### config.mk
export PLATFORM = ihp-sg13g2
export DESIGN_NAME = rr_mux_arbiter
export DESIGN_NICKNAME = d
export VERILOG_FILES = /design/src/rtl/rr_mux_arbiter.sv
export SDC_FILE = /design/constraint.sdc
export NUM_CORES = 1
export LEC_CHECK = 0
export ABC_AREA = 1
export BUFFER_PORTS_ARGS = -buffer_cell sg13g2_buf_4
export CAP_MARGIN = 20
export CORE_AREA = 24 24 134 137
export CTS_BUF_LIST = sg13g2_buf_8
export CTS_CLUSTER_DIAMETER = 50
export CTS_CLUSTER_SIZE = 5
export DETAILED_ROUTE_END_ITERATION = 12
export DIE_AREA = 0 0 158 161
export PLACE_DENSITY = 0.77
export SKIP_LAST_GASP = 1
export SLEW_MARGIN = 20
export SYNTH_ARGS = -nofsm -noshare
export SYNTH_HDL_FRONTEND = slang
export SYNTH_SLANG_ARGS = --single-unit
### constraint.sdc
create_clock -name clk -period 3.72 [get_ports clk]
set_input_delay 0.558 -clock clk [delete_from_list [all_inputs] [get_ports clk]]
set_output_delay 0.558 -clock clk [all_outputs]
set_load 0.01 [all_outputs]
### src/rtl/rr_mux_arbiter.sv
// N-channel arbitrating multiplexer with a registered output stage.
// Round-robin (MODE 0) or fixed-priority (MODE 1) selection, valid/ready on all ports.
module rr_mux_arbiter #(
  parameter int WIDTH = 32,
  parameter int N     = 4,
  parameter int MODE  = 0
) (
  input  logic                   clk,
  input  logic                   rst_n,
  input  logic [N-1:0]           in_valid,
  input  logic [N*WIDTH-1:0]     in_data,
  output logic [N-1:0]           in_ready,
  output logic                   out_valid,
  output logic [WIDTH-1:0]       out_data,
  output logic [$clog2(N)-1:0]   out_sel,
  input  logic                   out_ready
);

  localparam int SEL_W = $clog2(N);

  logic [SEL_W-1:0] ptr;
  logic [SEL_W-1:0] gsel;
  logic [N-1:0]     grant;
  logic [WIDTH-1:0] gdata;
  logic [SEL_W:0]   idx;
  logic             found;
  logic             load;
  logic             xfer;

  // Search starts at ptr and wraps at N explicitly, so a non-power-of-two N never yields an index >= N.
  always_comb begin
    grant = '0;
    gsel  = '0;
    found = 1'b0;
    idx   = '0;
    for (int k = 0; k < N; k++) begin
      if (MODE == 1) begin
        idx = (SEL_W+1)'(k);
      end else begin
        idx = {1'b0, ptr} + (SEL_W+1)'(k);
      end
      if (idx >= (SEL_W+1)'(N)) begin
        idx = idx - (SEL_W+1)'(N);
      end
      if (!found && in_valid[idx[SEL_W-1:0]]) begin
        grant[idx[SEL_W-1:0]] = 1'b1;
        gsel                  = idx[SEL_W-1:0];
        found                 = 1'b1;
      end
    end
  end

  always_comb begin
    gdata = '0;
    for (int i = 0; i < N; i++) begin
      if (grant[i]) begin
        gdata = in_data[i*WIDTH +: WIDTH];
      end
    end
  end

  assign load     = !out_valid || out_ready;
  assign in_ready = grant & {N{load && rst_n}};
  assign xfer     = |in_ready;

  always_ff @(posedge clk) begin
    if (!rst_n) begin
      out_valid <= 1'b0;
      out_data  <= '0;
      out_sel   <= '0;
      ptr       <= '0;
    end else begin
      if (xfer) begin
        out_valid <= 1'b1;
        out_data  <= gdata;
        out_sel   <= gsel;
        if (MODE == 0) begin
          ptr <= (gsel == SEL_W'(N-1)) ? '0 : gsel + 1'b1;
        end
      end else if (out_ready) begin
        out_valid <= 1'b0;
      end
    end
  end

endmodule

### ihp-sg13g2_excerpts/config.mk
# Some lines of ihp-sg13g2/config.mk
# The design's config.mk overrides what is set with ?=.
export DONT_USE_CELLS += \
sg13g2_lgcp_1 \
sg13g2_sighold \
sg13g2_slgcp_1 \
sg13g2_dfrbp_2
export CORE_MARGIN ?= 17.5
export PLACE_DENSITY ?= 0.65
export MIN_ROUTING_LAYER    ?= Metal2
export MAX_ROUTING_LAYER    ?= Metal5
### ihp-sg13g2_excerpts/tech.lef
# Some lines of ihp-sg13g2/lef/sg13g2_tech.lef
LAYER Metal1
  TYPE ROUTING ;
  DIRECTION HORIZONTAL ;
  PITCH 0.42 ;
  WIDTH 0.16 ;
END Metal1
LAYER Metal2
  TYPE ROUTING ;
  DIRECTION VERTICAL ;
  PITCH 0.48 ;
  WIDTH 0.20 ;
END Metal2
LAYER Metal3
  TYPE ROUTING ;
  DIRECTION HORIZONTAL ;
  PITCH 0.42 ;
  WIDTH 0.20 ;
END Metal3
LAYER Metal4
  TYPE ROUTING ;
  DIRECTION VERTICAL ;
  PITCH 0.48 ;
  WIDTH 0.20 ;
END Metal4
LAYER Metal5
  TYPE ROUTING ;
  DIRECTION HORIZONTAL ;
  PITCH 0.42 ;
  WIDTH 0.20 ;
END Metal5
# Some lines of ihp-sg13g2/lef/sg13g2_stdcell.lef
SITE CoreSite
  CLASS CORE ;
  SIZE 0.48 BY 3.78 ;
END CoreSite
### ihp-sg13g2_excerpts/setRC.tcl
# Some lines of ihp-sg13g2/setRC.tcl
# Resistance in kohm and capacitance in pF, per um of wire. Final timing uses extracted values instead.
set_layer_rc -layer Metal2 -resistance 2.53519E-03 -capacitance 1.69121E-04
set_layer_rc -layer Metal3 -resistance 1.54329E-03 -capacitance 1.82832E-04
set_layer_rc -layer Metal4 -resistance 6.31424E-04 -capacitance 1.66454E-04
set_layer_rc -layer Metal5 -resistance 6.84051E-04 -capacitance 8.57431E-05
set_wire_rc -signal -resistance 2.07259E-03 -capacitance 1.73072E-04
set_wire_rc -clock -resistance 2.48603E-03 -capacitance 1.44812E-04
### ihp-sg13g2_excerpts/cells.lib
/* Excerpt of the cell library that the flow read, with its values unchanged. Cells: for some kinds
   of gate, the type with the most total area after synthesis of the first run. Some cells of the
   worst setup path after layout of the first run are included. Some of that path's arcs have their
   delay table, with only the index points near the path's slews and loads. Further tables are
   examples, with their first few index points only. Other cells, attributes and tables are omitted.
   */
/* ihp-sg13g2/lib/sg13g2_stdcell_typ_1p20V_25C.lib */
library (sg13g2_stdcell_typ_1p20V_25C) {
  delay_model : table_lookup;
  capacitive_load_unit (1,pf);
  leakage_power_unit : "1pW";
  time_unit : "1ns";
  voltage_unit : "1V";
  input_threshold_pct_fall : 50;
  input_threshold_pct_rise : 50;
  nom_temperature : 25;
  nom_voltage : 1.2;
  output_threshold_pct_fall : 50;
  output_threshold_pct_rise : 50;
  slew_lower_threshold_pct_fall : 20;
  slew_lower_threshold_pct_rise : 20;
  slew_upper_threshold_pct_fall : 80;
  slew_upper_threshold_pct_rise : 80;
  operating_conditions (sg13g2_stdcell_typ_1p20V_25C) {
    process : 1;
    temperature : 25;
    voltage : 1.2;
  }
  power_lut_template (POWER_7x7ds1) {
    variable_1 : input_transition_time;
    variable_2 : total_output_net_capacitance;
  }
  lu_table_template (TIMING_DELAY_7x7ds1) {
    variable_1 : input_net_transition;
    variable_2 : total_output_net_capacitance;
  }
  power_lut_template (passive_POWER_7x1ds1) {
    variable_1 : input_transition_time;
  }
  cell (sg13g2_a21oi_1) {
    area : 9.072;
    cell_leakage_power : 114.477;
    pin (Y) {
      direction : "output";
      function : "!((A1*A2)+B1)";
      max_capacitance : 0.3;
    }
    pin (A1) {
      direction : "input";
      capacitance : 0.00301392;
    }
    pin (A2) {
      direction : "input";
      capacitance : 0.00304949;
    }
    pin (B1) {
      direction : "input";
      capacitance : 0.00287829;
    }
  }
  cell (sg13g2_buf_1) {
    area : 7.2576;
    pin (X) {
      direction : "output";
      function : "A";
      max_capacitance : 0.3;
      timing () {
        related_pin : "A";
        timing_sense : positive_unate;
        timing_type : combinational;
        cell_rise (TIMING_DELAY_7x7ds1) {
          index_1 ("0.0966, 0.174, 0.3294");
          index_2 ("0.0234, 0.039, 0.0648");
          values ( \
            "0.149228, 0.192875, 0.26469", \
            "0.170779, 0.214343, 0.286279", \
            "0.202704, 0.246186, 0.317797" \
          );
        }
      }
    }
    pin (A) {
      direction : "input";
      capacitance : 0.00226339;
    }
  }
  cell (sg13g2_dfrbpq_1) {
    area : 48.9888;
    cell_leakage_power : 510.516;
    pin (Q) {
      direction : "output";
      function : "IQ";
      max_capacitance : 0.3;
      timing () {
        related_pin : "CLK";
        timing_sense : non_unate;
        timing_type : rising_edge;
        cell_rise (TIMING_DELAY_7x7ds1) {
          index_1 ("0.0186, 0.0966, 0.174");
          index_2 ("0.0234, 0.039");
          values ( \
            "0.221556, 0.264872", \
            "0.259702, 0.303134", \
            "0.28525, 0.328671" \
          );
        }
      }
    }
    pin (CLK) {
      direction : "input";
      capacitance : 0.00276968;
      internal_power () {
        rise_power (passive_POWER_7x1ds1) {
          index_1 ("0.0186, 0.0966");
          values ( \
            "0.0110468, 0.0106605" \
          );
        }
      }
    }
    pin (D) {
      direction : "input";
      capacitance : 0.00141962;
    }
    pin (RESET_B) {
      direction : "input";
      capacitance : 0.00508666;
    }
    ff (IQ,IQN) {
      clear : "RESET_B'";
      clocked_on : "CLK";
      next_state : "D";
    }
  }
  cell (sg13g2_inv_4) {
    area : 10.8864;
    pin (Y) {
      direction : "output";
      function : "!(A)";
      max_capacitance : 1.2;
      timing () {
        related_pin : "A";
        timing_sense : negative_unate;
        timing_type : combinational;
        cell_fall (TIMING_DELAY_7x7ds1) {
          index_1 ("0.0966, 0.174");
          index_2 ("0.001, 0.0936");
          values ( \
            "0.0319803, 0.117677", \
            "0.0399339, 0.151627" \
          );
        }
      }
    }
    pin (A) {
      direction : "input";
      capacitance : 0.0112211;
    }
  }
  cell (sg13g2_nand2_1) {
    area : 7.2576;
    cell_leakage_power : 81.2456;
    pin (Y) {
      direction : "output";
      function : "!(A*B)";
      max_capacitance : 0.3;
      internal_power () {
        related_pin : "B";
        rise_power (POWER_7x7ds1) {
          index_1 ("0.0186, 0.0966");
          index_2 ("0.001, 0.0234");
          values ( \
            "0.00191815, 0.00206323", \
            "0.00176814, 0.00192937" \
          );
        }
      }
    }
    pin (A) {
      direction : "input";
      capacitance : 0.00288593;
    }
    pin (B) {
      direction : "input";
      capacitance : 0.00297812;
    }
  }
  cell (sg13g2_nand2_2) {
    area : 10.8864;
    pin (Y) {
      direction : "output";
      function : "!(A*B)";
      max_capacitance : 0.6;
      timing () {
        related_pin : "B";
        timing_sense : negative_unate;
        timing_type : combinational;
        cell_fall (TIMING_DELAY_7x7ds1) {
          index_1 ("0.0186, 0.0966");
          index_2 ("0.001, 0.0468");
          values ( \
            "0.0335398, 0.133185", \
            "0.0573555, 0.170153" \
          );
        }
      }
    }
    pin (A) {
      direction : "input";
      capacitance : 0.00559162;
    }
    pin (B) {
      direction : "input";
      capacitance : 0.00571313;
    }
  }
  cell (sg13g2_nand3_1) {
    area : 9.072;
    pin (Y) {
      direction : "output";
      function : "!(A*B*C)";
      max_capacitance : 0.3;
      timing () {
        related_pin : "A";
        timing_sense : negative_unate;
        timing_type : combinational;
        cell_fall (TIMING_DELAY_7x7ds1) {
          index_1 ("0.0186, 0.0966, 0.174");
          index_2 ("0.001, 0.0234, 0.039");
          values ( \
            "0.0439296, 0.180243, 0.273306", \
            "0.0694206, 0.217081, 0.310674", \
            "0.0856332, 0.252329, 0.347774" \
          );
        }
      }
    }
    pin (A) {
      direction : "input";
      capacitance : 0.00287977;
    }
    pin (B) {
      direction : "input";
      capacitance : 0.00300949;
    }
    pin (C) {
      direction : "input";
      capacitance : 0.00297917;
    }
  }
  cell (sg13g2_nor2_1) {
    area : 7.2576;
    cell_leakage_power : 82.9235;
    pin (Y) {
      direction : "output";
      function : "!(A+B)";
      max_capacitance : 0.3;
      timing () {
        related_pin : "B";
        timing_sense : negative_unate;
        timing_type : combinational;
        cell_rise (TIMING_DELAY_7x7ds1) {
          index_1 ("0.0186, 0.0966");
          index_2 ("0.001, 0.0234");
          values ( \
            "0.0354437, 0.167884", \
            "0.0583183, 0.203188" \
          );
        }
      }
    }
    pin (A) {
      direction : "input";
      capacitance : 0.00304068;
    }
    pin (B) {
      direction : "input";
      capacitance : 0.00291906;
    }
  }
}
## Yosys cells after proc, flatten, opt, wreduce, memory -nomap -nowiden

Cells that the tools add are included.

- Eq/ne operators: 1
- Magnitude comparators: 12
- Muxes and demuxes: 38
- Bitwise gates (word level): 4
- Reduce and logical (&&, ||, !) cells: 15
- Add/subtract/negate cells: 8

Operators with widths:

| cell | number |
|---|---|
| two-way mux 32 bit | 4 |
| two-way mux 2 bit | 9 |
| two-way mux 4 bit | 4 |
| two-way mux 1 bit | 13 |
| < comparator 2 x 3 -> 1 bit (second input constant) | 4 |
| OR 4 bit | 3 |
| >= comparator 3 bit (second input constant) | 3 |
| binary-select mux 1 bit (select 2 bit) | 4 |
| demux 1 bit (select 2 bit) | 4 |
| >= comparator 2 x 1 -> 1 bit (second input constant) | 4 |
| logical AND 1 bit | 8 |
| subtractor 2 x 1 -> 2 bit (second input constant) | 4 |
| adder 2 x 2 -> 3 bit (second input constant) | 2 |
| bitwise AND 4 bit | 1 |
| zero test 1 bit | 4 |
| OR reduction 4 bit | 1 |
| adder 2 x 1 -> 3 bit (second input constant) | 1 |
| >= comparator 2 x 3 -> 1 bit (second input constant) | 1 |
| adder 2 x 1 -> 2 bit (second input constant) | 1 |
| == test 2 bit (second input constant) | 1 |
| nonzero test 2 bit | 1 |
| logical OR 1 bit | 1 |

- Input bits: 135
- Bits in registers: 37
- Word-level logic and storage cells: 82

## Depth between registers and ports, before layout

Gate-level depths: netlist of the first run.

- Word-level depth: 18
- Mapped depth: 19
- Depth with buffers taken out: 16

## Worst setup path before layout of the first run

Ideal clock, no wire load.

- Kind: input to output
- Start: input port in_valid[1]
- End: output port in_ready[0]
- Required time: 3.162 ns
- Path buffers: 1
- Arrival time: 1.384 ns
- Path slack: 1.778 ns
- Stages: 10
- Path through: nand2_1 nand2_2 nand2_1 nand2_2 nor2_2 nand3_1 nand2_1 nand2_1 buf_1 a21oi_1

- Cells in the longest elaborated chain, start to end: 13
- Elaborated cells on any way between the ends: 25
- Those cells by class: 15 x mux; 4 x bitwise; 6 x reduce/logical

Ends and longest elaborated chain:

| item | line | text |
|---|---|---|
| start: declaration | 10 | `input logic [N-1:0] in_valid,` |
| binary-select mux 1 bit (select 2 bit) | 45 | `if (!found && in_valid[idx[SEL_W-1:0]]) begin` |
| two-way mux 1 bit (not written as such) | 45 |  |
| two-way mux 1 bit | 45 |  |
| zero test 1 bit | 45 |  |
| logical AND 1 bit | 45 |  |
| two-way mux 1 bit | 45 |  |
| zero test 1 bit | 45 |  |
| logical AND 1 bit | 45 |  |
| two-way mux 1 bit | 45 |  |
| zero test 1 bit | 45 |  |
| logical AND 1 bit | 45 |  |
| two-way mux 4 bit * | 45 |  |
| bitwise AND 4 bit * | 63 | `assign in_ready = grant & {N{load && rst_n}};` |
| end: declaration | 12 | `output logic [N-1:0] in_ready,` |

Mark *: on every way between the ends. The rest lies on a longest branch, timed or not. The select of a mux whose other input is x is not followed.

## Worst setup path after layout of the first run

- Start: register ptr[0]
- End: register out_data[28]

- Cells in the longest elaborated chain, start to end: 18
- Elaborated cells on any way between the ends: 65
- Those cells by class: 7 x add/sub; 12 x order compare; 31 x mux; 4 x bitwise; 11 x reduce/logical

Ends and longest elaborated chain:

| item | line | text |
|---|---|---|
| start: declaration | 21 | `logic [SEL_W-1:0] ptr;` |
| start signal: assignment | 78 | `ptr <= (gsel == SEL_W'(N-1)) ? '0 : gsel + 1'b1;` |
| branches (longest 13 deep; another with adder 2 x 1 -> 3 bit) | n/a |  |
| two-way mux 4 bit * | 45 |  |
| two-way mux 32 bit (4 in a row) | 56 | `if (grant[i]) begin` |
| end signal: assignment | 75 | `out_data <= gdata;` |
| end: declaration | 14 | `output logic [WIDTH-1:0] out_data,` |

Mark *: on every way between the ends. The select of a mux whose other input is x is not followed.
A chain may end at the register's enable or synchronous reset.

## Use of the excerpt's cells after synthesis of the first run

Cells by type:

| library cell | number | area of all instances (um^2) |
|---|---|---|
| dfrbpq_1 | 37 | 1812.6 |
| nand2_1 | 150 | 1088.6 |
| nor2_1 | 76 | 551.6 |
| nand3_1 | 51 | 462.7 |
| a21oi_1 | 20 | 181.4 |
| buf_1 | 16 | 116.1 |
| nand2_2 | 6 | 65.3 |
| inv_4 | 1 | 10.9 |
| types not in the excerpt (13) | 156 | 1480.6 |
| all cells | 513 | 5769.8 |

## Worst setup path after layout of the first run, arc by arc

With extracted wires. A load is pins plus wire; the timer also models wire resistance, so a delay can differ from the table's value at that load.

- Kind: register to register
- Launch clock arrival: 0.1667 ns

Arcs:

| library cell | arc | transitions | input wire delay (ns) | input transition (ns) | output load (pF) | arc delay (ns) |
|---|---|---|---|---|---|---|
| dfrbpq_1 | CLK->Q | rise->rise | 0.0000 | 0.0275 | 0.0298 | 0.2434 |
| buf_1 | A->X | rise->rise | 0.0002 | 0.1265 | 0.0315 | 0.1800 |
| inv_4 | A->Y | rise->fall | 0.0004 | 0.1345 | 0.0195 | 0.0554 |
| nand2_1 | A->Y | fall->rise | 0.0002 | 0.0382 | 0.0143 | 0.0694 |
| nand2_2 | A->Y | rise->fall | 0.0001 | 0.0688 | 0.0080 | 0.0586 |
| nand2_1 | A->Y | fall->rise | 0.0001 | 0.0435 | 0.0066 | 0.0472 |
| nand2_2 | B->Y | rise->fall | 0.0000 | 0.0574 | 0.0182 | 0.0853 |
| nor2_2 | A->Y | fall->rise | 0.0001 | 0.0701 | 0.0253 | 0.1320 |
| nand3_1 | A->Y | rise->fall | 0.0003 | 0.1213 | 0.0038 | 0.0937 |
| nand2_1 | A->Y | fall->rise | 0.0000 | 0.0720 | 0.0063 | 0.0558 |
| nand2_1 | A->Y | rise->fall | 0.0001 | 0.0477 | 0.0331 | 0.1792 |
| nand2_1 | A->Y | fall->rise | 0.0002 | 0.1948 | 0.0301 | 0.1923 |
| nand2_1 | A->Y | rise->fall | 0.0002 | 0.1554 | 0.0111 | 0.1214 |
| nand2_2 | A->Y | fall->rise | 0.0001 | 0.0948 | 0.0385 | 0.1116 |
| nor2_2 | B->Y | rise->fall | 0.0006 | 0.1088 | 0.0272 | 0.0967 |
| buf_1 | A->X | fall->fall | 0.0001 | 0.0651 | 0.0342 | 0.1519 |
| buf_1 | A->X | fall->fall | 0.0011 | 0.1117 | 0.0255 | 0.1507 |
| buf_1 | A->X | fall->fall | 0.0004 | 0.0856 | 0.0344 | 0.1616 |
| nand2b_1 | B->Y | fall->rise | 0.0004 | 0.1122 | 0.0037 | 0.0653 |
| nand2_1 | A->Y | rise->fall | 0.0000 | 0.0472 | 0.0063 | 0.0623 |
| nor2_1 | B->Y | fall->rise | 0.0001 | 0.0621 | 0.0050 | 0.0733 |

- Arrival time: 2.5585 ns
- Required time: 3.7595 ns
- Path slack: 1.2010 ns

==> results of run 1 <==
flip-flops by register name, indices dropped and copies added, names as in the netlist:
name and cells:
out_sel 2, ptr 2, out_data 32, out_valid 1
worst max-delay path: cells and delay by family, from the launching register on:
kind	cells	cell delay, ps
buffers and inverters	5	700
DFF	1	240
and+or+nand+nor	15	1450
path summary, 6_finish.rpt:
path,from,to,slack (ps),depth (start not counted)
setup reg to reg,ptr[0]$_SDFFE_PN0P_,out_data[28]$_SDFFE_PN0P_,1200,20
setup / recovery,ptr[0]$_SDFFE_PN0P_,out_data[28]$_SDFFE_PN0P_,1200,20
hold reg to reg,out_sel[1]$_SDFFE_PN0P_,out_sel[1]$_SDFFE_PN0P_,320,2
hold / removal,out_sel[1]$_SDFFE_PN0P_,out_sel[1]$_SDFFE_PN0P_,320,2
metrics by stage:
step / cell area, um2 / cells
after global placement: 8490 / 729
after CTS: 8720 / 741
after floorplan: 6030 / 549
after global routing: 8720 / 741
after detailed placement: 8490 / 729
final: 8720 / 741
per-layer routing:
layer | up-vias | track usage | routed length, um
Metal4 | 6 | 0 | 303
Metal2 | 1616 | 0.214 | 8220
Metal5 | - | 0 | 84
Metal3 | 70 | 0.169 | 9180
Metal1 | 2044 | - | -
final cells by class:
type | instances | share of cell area
Clock buffer | 9 | 0.0243
Clock inverter | 3 | 0.00187
Inverter | 26 | 0.0169
Multi-Input combinational cell | 417 | 0.398
Sequential cell | 37 | 0.208
Tie cell | 37 | 0.0308
Timing Repair Buffer | 212 | 0.321
placed cells by master (no fill, tap or decap), drive strengths merged:
master / n
a21oi: 21
inv: 29
nand2: 156
buf: 221
nand3: 51
nor3: 28
xnor2: 1
nand4: 1
nand2b: 21
nor2: 79
nor2b: 59
dfrbpq: 37
tiehi: 37
kinds of logic after synthesis:
logic type,Yosys count,share of synthesized area
and+or+nand+nor,395,0.564
buffers and inverters,58,0.0836
DFF,37,0.314
AOI/OAI and AO/OA,21,0.0340
xor gates and xnor gates,1,0.00252
other,1,0.00126
power groups by stage:
stage	clock, mW	sequential [mW]	combinational (mW)
2_1_floorplan	0	0.828	1.30
5_1_grt	0.309	0.825	2.07
3_5_place_dp	0	0.818	1.83
4_1_cts	0.293	0.814	1.84
6_report	0.286	0.813	1.83
3_3_place_gp	0	0.816	1.78
==> metrics.md, run 1 <==
| Metric | Value |
|---|---|
| Final WL | `17800 um` |
| Antenna violations before repair | `0` |
| FF+latch area | `1810 um2` |
| Most numerous cell in the Yosys netlist | `nand2_1` |
| Tightest hold margin | `323 ps` |
| Clock Latency Late Sink | `170 ps` |
| Pwr Density | `336 nW/um2` |
| Cell count after synthesis | `513` |
| DR vias | `3736` |
| Die area | `roughly 25000 um2` |
| Int Pwr | `roughly 1.7 mW` |
| Final worst clock skew | `2.06 ps` |
| CTS resizes | `0` |
| CTS buffer count | `9` |
| Clock tree buffer depth | `2` |
| DIE WIDTH | `158 um` |
| Core outline area | `about 12000 um2` |
| FILL cells | `approximately 620` |
| CTS tree | `built` |
| Top_reg_cell synth | `dfrbpq_1` |
| Tapcell Cnt | `0` |
| Seq pwr share | `0.277` |
| CP peak stage delay | `240 ps` |
| Top area cells in the synthesized netlist | `dfrbpq_1 (31%), nand2_1 (19%), nor2_1 (9.6%), nor2b_1 (9.3%), nand3_1 (8.0%)` |
| Site row count | `29` |
| Sequential-to-total area share from yosys stat | `0.314` |
| Starting Density | `0.479` |
| Post-route DRC | `0` |
| Reg clk slew, reported paths | `30 ps` |
| Final period util | `0.677` |
| Worst slew pin tran | `340 ps` |
| GRT Residual Overflow | `0` |
| Most used cell, CP | `nand2_1` |
| Max-slew headroom | `0.865` |
| Layout cell share with drive strength beyond 1 | `0.273` |
| Worst setup path class | `reg -> reg` |
| Vias/cell | `5.04` |
| Number of max-cap violations | `0` |
| Vias in the first global route | `3881` |
| Die height | `161 um` |
| Minimum clock period | `~2500 ps` |
| First-pass GRT wire length | `26900 um` |
| I/O pin count | `~170` |
| Total Routing Usage GR | `0.0950` |
| DRT antenna net count | `0` |
| Largest net degree at the start of global routing | `9` |
| Net Sw Power | `1.20 mW` |
| Area delta synth->final | `51.1%` |
| Final slew viol count | `0` |
| Worst setup margin | `1200 ps` |
| CP Cell Sequence | `buf_1 > inv_4 > nand2_1 > nand2_2 > nand2_1 > nand2_2 > nor2_2 > nand3_1 > nand2_1 > nand2_1 > nand2_1 > nand2_1 > nand2_2 > nor2_2 > buf_1 > buf_1 > buf_1 > nand2b_1 > nand2_1 > nor2_1` |
| Setup TNS | `0 ps` |
| Outcome | `finished clean` |
| Root Buffer | `buf_8` |
| Synth area leader | `dfrbpq_1` |
| Min-Delay Path Class | `reg -> reg` |
| F_max | `0.397 GHz` |
| Setup violations, final | `0` |
| Post-DP HPWL | `15800 um` |
| Total chip power | `2.93 mW` |
| Largest fanout on the critical path | `8` |
| Initial DRC count | `roughly 250` |
| Gpl congestion | `~0.60` |
| Critical path's slowest cell | `dfrbpq_1` |
| CP startpoint kind | `flop` |
| Syn. warnings | `1` |
| Post-layout net count | `875` |
| Sw frac | `0.411` |
| RSZ-0062 raised after global routing | `no` |
| Pre-CTS WS | `1050 ps` |
| Peak VDD IR | `8440 uV` |
| Synth Area per Inst | `11.2 um2` |
| DR WL/cell | `24.0 um` |
| Crit. End Element | `flop` |
| Synth Register Bits | `37` |
| Area occupied by multi-input gates | `about 3500 um2` |
| Lkg Pwr | `279 nW` |
| TritonRoute pass-1 iters | `6` |
| Final hold vios | `0` |
| Post-synth cell types | `21` |
| Critical path required time | `3760 ps` |
| Core Util, Final | `0.724` |
| H-tree levels | `3` |
| Synth top area share | `0.314` |
| # port buffers | `173` |
| Max-fanout violation count | `0` |
| Clk sinks | `37` |
| Postcts setup bufs | `0` |
| Antenna diodes | `0` |
| Critical path arrival | `2560 ps` |
| Combinational share of power | `0.625` |
| Cts hold-fix bufs | `0` |
| Clock Power Share | `0.098` |
| Mapped cell area | `between 5000 and 6000 um2` |
| Commonest cells in the netlist | `nand2_1 (150), nor2_1 (76), nor2b_1 (59)` |
Power figures use the tool's default switching activity.
==> run 2, diff against run 1 <==
==> constraint.sdc (replaced) <==
create_clock -name clk -period 2.4 [get_ports clk]
set_input_delay 0.36 -clock clk [delete_from_list [all_inputs] [get_ports clk]]
set_output_delay 0.36 -clock clk [all_outputs]
set_load 0.01 [all_outputs]
==> run 2 against run 1 <==
  * Combinational power up 58%
  * Final cell count up 1.1%
  * Setup slack worse by 990 ps
  * Total power is 57% higher
  * Maximum frequency up 15%
  * Sequential cell count unchanged
  * Critical path type unchanged
  * Final area increased by 0.67%
==> metrics.md, run 2 (synthesized netlist as in run 1, its figures left out) <==
| Metric | Value |
|---|---|
| Outcome | `finished clean` |
| Antenna diodes | `0 (unchanged)` |
| Vias in the first global route | `3886 (+0.13%)` |
| DIE WIDTH | `158 um (unchanged)` |
| H-tree levels | `3 (unchanged)` |
| Area occupied by multi-input gates | `3470 um2 (unchanged)` |
| Most frequent cells in the layout | `buf_4 (173), nand2_1 (150), nor2_1 (76)` |
| Clk sinks | `37 (unchanged)` |
| RSZ-0062 raised after global routing | `no` |
| CTS tree | `built` |
| CP startpoint kind | `flop` |
| Max reg flops | `32 (unchanged)` |
| Worst setup path class | `reg -> reg` |
| # port buffers | `173 (unchanged)` |
| Number of max-cap violations | `0 (unchanged)` |
| GRT Residual Overflow | `0 (unchanged)` |
| I/O pin count | `174 (unchanged)` |
| Final hold vios | `0 (unchanged)` |
| Max-slew headroom | `0.911 (+0.0462)` |
| Starting Density | `0.479 (unchanged)` |
| Lkg Pwr | `269 nW (-3.7%)` |
| Metal3 WL | `9170 um (about the same)` |
| Vias/cell | `5.15 (+2.2%)` |
| TritonRoute pass-1 iters | `4 (-2)` |
| Largest fanout on the critical path | `8 (unchanged)` |
| Biggest register | `out_data` |
| DR vias | `3859 (+3.3%)` |
| Post-route DRC | `0 (unchanged)` |
| Die area | `25400 um2 (unchanged)` |
| Dpl cell area | `8550 um2 (+0.68%)` |
| Largest regs | `out_data: 32 flops, out_sel: 2 flops, ptr: 2 flops` |
| Post-route cell area | `8780 um2 (+0.67%)` |
| Worst slew pin tran | `224 ps (-116 ps)` |
| Setup violations, final | `0 (unchanged)` |
| Reg clk slew, reported paths | `30 ps (about the same)` |
| Area delta synth->final | `52.1%` |
| Die height | `161 um (unchanged)` |
| Core outline area | `12000 um2 (unchanged)` |
| Critical path required time | `2440 ps (-1320 ps)` |
| Post-DP HPWL | `15700 um (-0.12%)` |
| First-pass GRT wire length | `26700 um (-0.64%)` |
| Layout cell share with drive strength beyond 1 | `0.270 (-0.00291)` |
| Pwr Density | `526 nW/um2 (+56%)` |
| Core Util, Final | `0.728 (+0.00482)` |
| F_max | `0.458 GHz (+15%)` |
| Post-layout net count | `883 (+0.91%)` |
| Peak VDD IR | `10200 uV (+21%)` |
| CTS resizes | `0 (unchanged)` |
| Minimum clock period | `2180 ps (-334 ps)` |
| Postcts setup bufs | `0 (unchanged)` |
| DRT antenna net count | `0 (unchanged)` |
| Final period util | `0.910 (+0.233)` |
| Clock tree buffer depth | `2 (unchanged)` |
| Min-Delay Path Class | `reg -> reg` |
| Metal2 WL | `8430 um (+2.5%)` |
| Largest net degree at the start of global routing | `9 (unchanged)` |
| CTS buffer count | `9 (unchanged)` |
| Total Routing Usage GR | `0.0953 (+0.000275)` |
| Tapcell Cnt | `0 (unchanged)` |
| Critical path arrival | `2220 ps (-340 ps)` |
| Antenna violations before repair | `0 (unchanged)` |
| DR WL/cell | `24.1 um (+0.43%)` |
| Max-fanout violation count | `0 (unchanged)` |
| Clock Latency Late Sink | `170 ps (about the same)` |
| Site row count | `29 (unchanged)` |
| FF+latch area | `1810 um2 (unchanged)` |
| Setup TNS | `0 ps (unchanged)` |
| FILL cells | `636 (+3.4%)` |
| Initial DRC count | `297 (+21%)` |
| Cts hold-fix bufs | `0 (unchanged)` |
| Gpl congestion | `0.618 (+2.6%)` |
| Metal4 WL | `457 um (+51%)` |
| Final worst clock skew | `1.93 ps (-0.128 ps)` |
| Final WL | `18100 um (+1.5%)` |
| Crit. End Element | `flop` |
| Root Buffer | `buf_8` |
| Final slew viol count | `0 (unchanged)` |
| Commonest non-fill, non-tap cell in the layout | `buf_4` |
## run 2: final timing paths
kind / startpoint / to / slack (ps) / cells after the start
max reg2reg: ptr[0]$_SDFFE_PN0P_ / out_data[31]$_SDFFE_PN0P_ / 220 / 16
min reg2reg: out_sel[0]$_SDFFE_PN0P_ / out_sel[0]$_SDFFE_PN0P_ / 320 / 2
max: ptr[0]$_SDFFE_PN0P_ / out_data[31]$_SDFFE_PN0P_ / 220 / 16
min: out_sel[0]$_SDFFE_PN0P_ / out_sel[0]$_SDFFE_PN0P_ / 320 / 2
## run 2: layout make-up
cell class,instances,area share
clock buffers,9,0.0242
clock inverters,3,0.00186
inverters,26,0.0167
tie cells,37,0.0306
flip-flops and latches,37,0.207
repair buffers,220,0.325
multi-input cells,417,0.395
## run 2: worst max-delay path: stages (launching register included)
cell and delay (ps):
dfrbpq_1 260, buf_1 140, nand2_1 60, nand2_2 60
nand2_1 60, nand2_2 90, nor2_2 140, nand3_1 170
nand3_1 110, buf_1 230, nand2_1 250, buf_1 210
nor2b_1 90, nor2b_1 50, nand2_1 40, nor2_1 40
nor3_2 70
## run 2: metrics by stage
stage	setup slack (ps)	cells	power (mW)	hold slack, ps
2_1_floorplan	836	549	3.30	303
3_3_place_gp	340	737	4.07	313
3_5_place_dp	248	737	4.15	319
4_1_cts	250	749	4.62	328
5_1_grt	3.95	749	5.01	345
6_report	215	749	4.61	324
## run 2: metal layers
layer | track usage | share of wire
Metal5 | 0 | 0
Metal3 | 0.165 | 0.51
Metal2 | 0.220 | 0.47
Metal4 | 0 | 0.025
## run 2: where the power goes
group | internal (mW) | switching, mW
Sequential | 1.18 | 0.0875
Combinational | 1.25 | 1.64
Clock | 0.279 | 0.175
==> run 3, diff against run 2 <==
--- a/config.mk
+++ b/config.mk
@@ -15,6 +15,7 @@
 export DETAILED_ROUTE_END_ITERATION = 12
 export DIE_AREA = 0 0 158 161
 export PLACE_DENSITY = 0.77
+export REMOVE_ABC_BUFFERS = 1
 export SKIP_LAST_GASP = 1
 export SLEW_MARGIN = 20
 export SYNTH_ARGS = -nofsm -noshare
==> constraint.sdc (replaced) <==
create_clock -name clk -period 2.4 [get_ports clk]
set_input_delay 0.24 -clock clk [delete_from_list [all_inputs] [get_ports clk]]
set_output_delay 0.24 -clock clk [all_outputs]
set_load 0.01 [all_outputs]
==> run 3 against run 2 <==
  * Highest routed layer unchanged
  * Sequential power barely moved
  * Clock skew barely moved
  * Critical endpoint is now out_data[8]$_SDFFE_PN0P_
  * Final area rose by 0.68%
  * Total power rose by 1.4%
  * Routed wire length rose by 0.71%
  * Register-to-register slack improved by 80 ps
  * Clock-buffer cell count did not move
  * Via count fell by 0.26%
  * Die area did not move
  * Critical path type unchanged
==> metrics.md, run 3 (synthesized netlist as in run 1, its figures left out) <==
| Metric | Value |
|---|---|
| Outcome | `finished clean` |
| Most frequent cells in the layout | `buf_4 (173), nand2_1 (150), nor2_1 (76)` |
| Final slew viol count | `0 (unchanged)` |
| Clock Latency Late Sink | `170 ps (about the same)` |
| Total chip power | `4.68 mW (+1.4%)` |
| FILL cells | `632 (-0.63%)` |
| Number of max-cap violations | `0 (unchanged)` |
| Largest net degree at the start of global routing | `9 (unchanged)` |
| Post-route cell area | `8840 um2 (+0.68%)` |
| I/O pin count | `174 (unchanged)` |
| DIE WIDTH | `158 um (unchanged)` |
| Root Buffer | `buf_8` |
| TritonRoute pass-1 iters | `4 (unchanged)` |
| Commonest non-fill, non-tap cell in the layout | `buf_4` |
| Minimum clock period | `2110 ps (-78.5 ps)` |
| Die area | `25400 um2 (unchanged)` |
| Final hold vios | `0 (unchanged)` |
| Layout cell share with drive strength beyond 1 | `0.275 (+0.00484)` |
| Setup violations, final | `0 (unchanged)` |
| Tightest hold margin | `306 ps (-18.5 ps)` |
| DR WL/cell | `24.1 um (about the same)` |
| Final worst clock skew | `2.17 ps (+0.240 ps)` |
| Core outline area | `12000 um2 (unchanged)` |
| GRT Residual Overflow | `0 (unchanged)` |
| Core Util, Final | `0.733 (+0.00497)` |
| Largest fanout on the critical path | `8 (unchanged)` |
| Worst setup path class | `reg -> reg` |
| Final WL | `18200 um (+0.71%)` |
| Post-DP HPWL | `15700 um (about the same)` |
| Vias/cell | `5.10 (-0.92%)` |
| H-tree levels | `3 (unchanged)` |
| DRT antenna net count | `0 (unchanged)` |
| Worst setup margin | `294 ps (+78.5 ps)` |
| CP peak stage delay | `260 ps (about the same)` |
| DR vias | `3849 (-0.26%)` |
| CTS buffer count | `9 (unchanged)` |
| Dpl cell area | `8530 um2 (-0.23%)` |
| Max-fanout violation count | `0 (unchanged)` |
| Metal2 WL | `10300 um (+22%)` |
| Critical path's slowest cell | `dfrbpq_1` |
| Final period util | `0.878 (-0.0327)` |
| Area delta synth->final | `53.1%` |
| RSZ-0062 raised after global routing | `no` |
| Antenna diodes | `0 (unchanged)` |
| Critical path required time | `2450 ps (about the same)` |
| Vias in the first global route | `3823 (-1.6%)` |
| Post-Layout Cell Count | `754 (+0.67%)` |
| Family with the most delay on the worst path | `buffers and inverters` |
| Initial DRC count | `196 (-34%)` |
| Largest regs | `out_data: 32 flops, out_sel: 2 flops, ptr: 2 flops` |
| Placed insts | `732 (-0.68%)` |
| Cts hold-fix bufs | `0 (unchanged)` |
| Pre-CTS WS | `146 ps (-101 ps)` |
| Biggest register | `out_data` |
| F_max | `0.475 GHz (+3.7%)` |
| Setup TNS | `0 ps (unchanged)` |
| Gpl congestion | `0.550 (-11%)` |
| First-pass GRT wire length | `26600 um (-0.46%)` |
| Metal4 WL | `608 um (+33%)` |
| Lkg Pwr | `263 nW (-2.1%)` |
| CP startpoint kind | `flop` |
| Reg clk slew, reported paths | `30 ps (about the same)` |
| # port buffers | `173 (unchanged)` |
| Site row count | `29 (unchanged)` |
| Starting Density | `0.479 (unchanged)` |
| Peak VDD IR | `11100 uV (+8.9%)` |
| Critical path arrival | `2160 ps (-60 ps)` |
| Clock tree buffer depth | `2 (unchanged)` |
| Max reg flops | `32 (unchanged)` |
| Total Routing Usage GR | `0.0939 (-0.00138)` |
| Min-Delay Path Class | `reg -> reg` |
| Crit. End Element | `flop` |
| CP Cell Sequence | `buf_2 > inv_4 > nand2_1 > nand2_2 > inv_1 > nand2b_1 > a21oi_1 > nand2_1 > inv_1 > a21oi_2 > nand2_1 > buf_1 > buf_2 > buf_2 > nand2_1 > nand2_1 > nor2_1 > nor2b_1 > nor2_1` |
| Antenna violations before repair | `0 (unchanged)` |
| Post-layout net count | `888 (+0.57%)` |
| Post-route DRC | `0 (unchanged)` |
| Die height | `161 um (unchanged)` |
| Max-slew headroom | `0.895 (-0.0163)` |
| Worst slew pin tran | `264 ps (+40.8 ps)` |
| Tapcell Cnt | `0 (unchanged)` |
| Worst path bufs/invs | `7 (+4)` |
| Pwr Density | `529 nW/um2 (+0.67%)` |
| Clk sinks | `37 (unchanged)` |
| CTS tree | `built` |
| Metal3 WL | `7300 um (-20%)` |
| Most used cell, CP | `nand2_1` |
-- run 3: cell count changes in the layout (fill, tap and decap cells not counted) --
| cell | delta |
|---|---|
| buf_8 | +1 |
| buf_2 | +4 |
-- run 3: repair_timing --
item	CTS	global route
setup buffers	0	10
setup endpoints to repair	0	29
gates resized for setup	0	3
-- run 3: routing by layer --
metal	up-vias	GRT usage	part of all wire
Metal4	0	0.000530	0.033
Metal1	2069	-	-
Metal3	93	0.138	0.40
Metal5	-	0	0
Metal2	1687	0.249	0.57
-- run 3: final timing paths --
kind / to / cells after the start / slack [ps] / from
min: out_sel[0]$_SDFFE_PN0P_ / 2 / 310 / out_sel[0]$_SDFFE_PN0P_
min reg2reg: out_sel[0]$_SDFFE_PN0P_ / 2 / 310 / out_sel[0]$_SDFFE_PN0P_
max: out_data[8]$_SDFFE_PN0P_ / 19 / 290 / ptr[0]$_SDFFE_PN0P_
max reg2reg: out_data[8]$_SDFFE_PN0P_ / 19 / 290 / ptr[0]$_SDFFE_PN0P_
-- run 3: cell type report --
| cell class | instances | area [um2] | area share |
|---|---|---|---|
| clock buffer | 9 | 212 | 0.0240 |
| clock inverter | 3 | 16.3 | 0.00185 |
| inverter | 26 | 147 | 0.0166 |
| multi-input combinational | 417 | 3470 | 0.392 |
| sequential | 37 | 1810 | 0.205 |
| tie | 37 | 269 | 0.0304 |
| timing repair buffer | 225 | 2910 | 0.330 |
-- run 3: worst register-to-register path, delay by kind of cell, from the launching register on --
kind	cells	stage delay (ps)
buffers and inverters	7	780
AND/OR/NAND/NOR	10	650
AO/OA/AOI/OAI	2	280
flip-flops	1	260
-- run 3: power breakdown --
part	total, mW	internal, mW	switching, mW
sequential	1.27	1.18	0.0874
clock	0.454	0.279	0.175
combinational	2.96	1.30	1.65
total	4.68	2.76	1.91
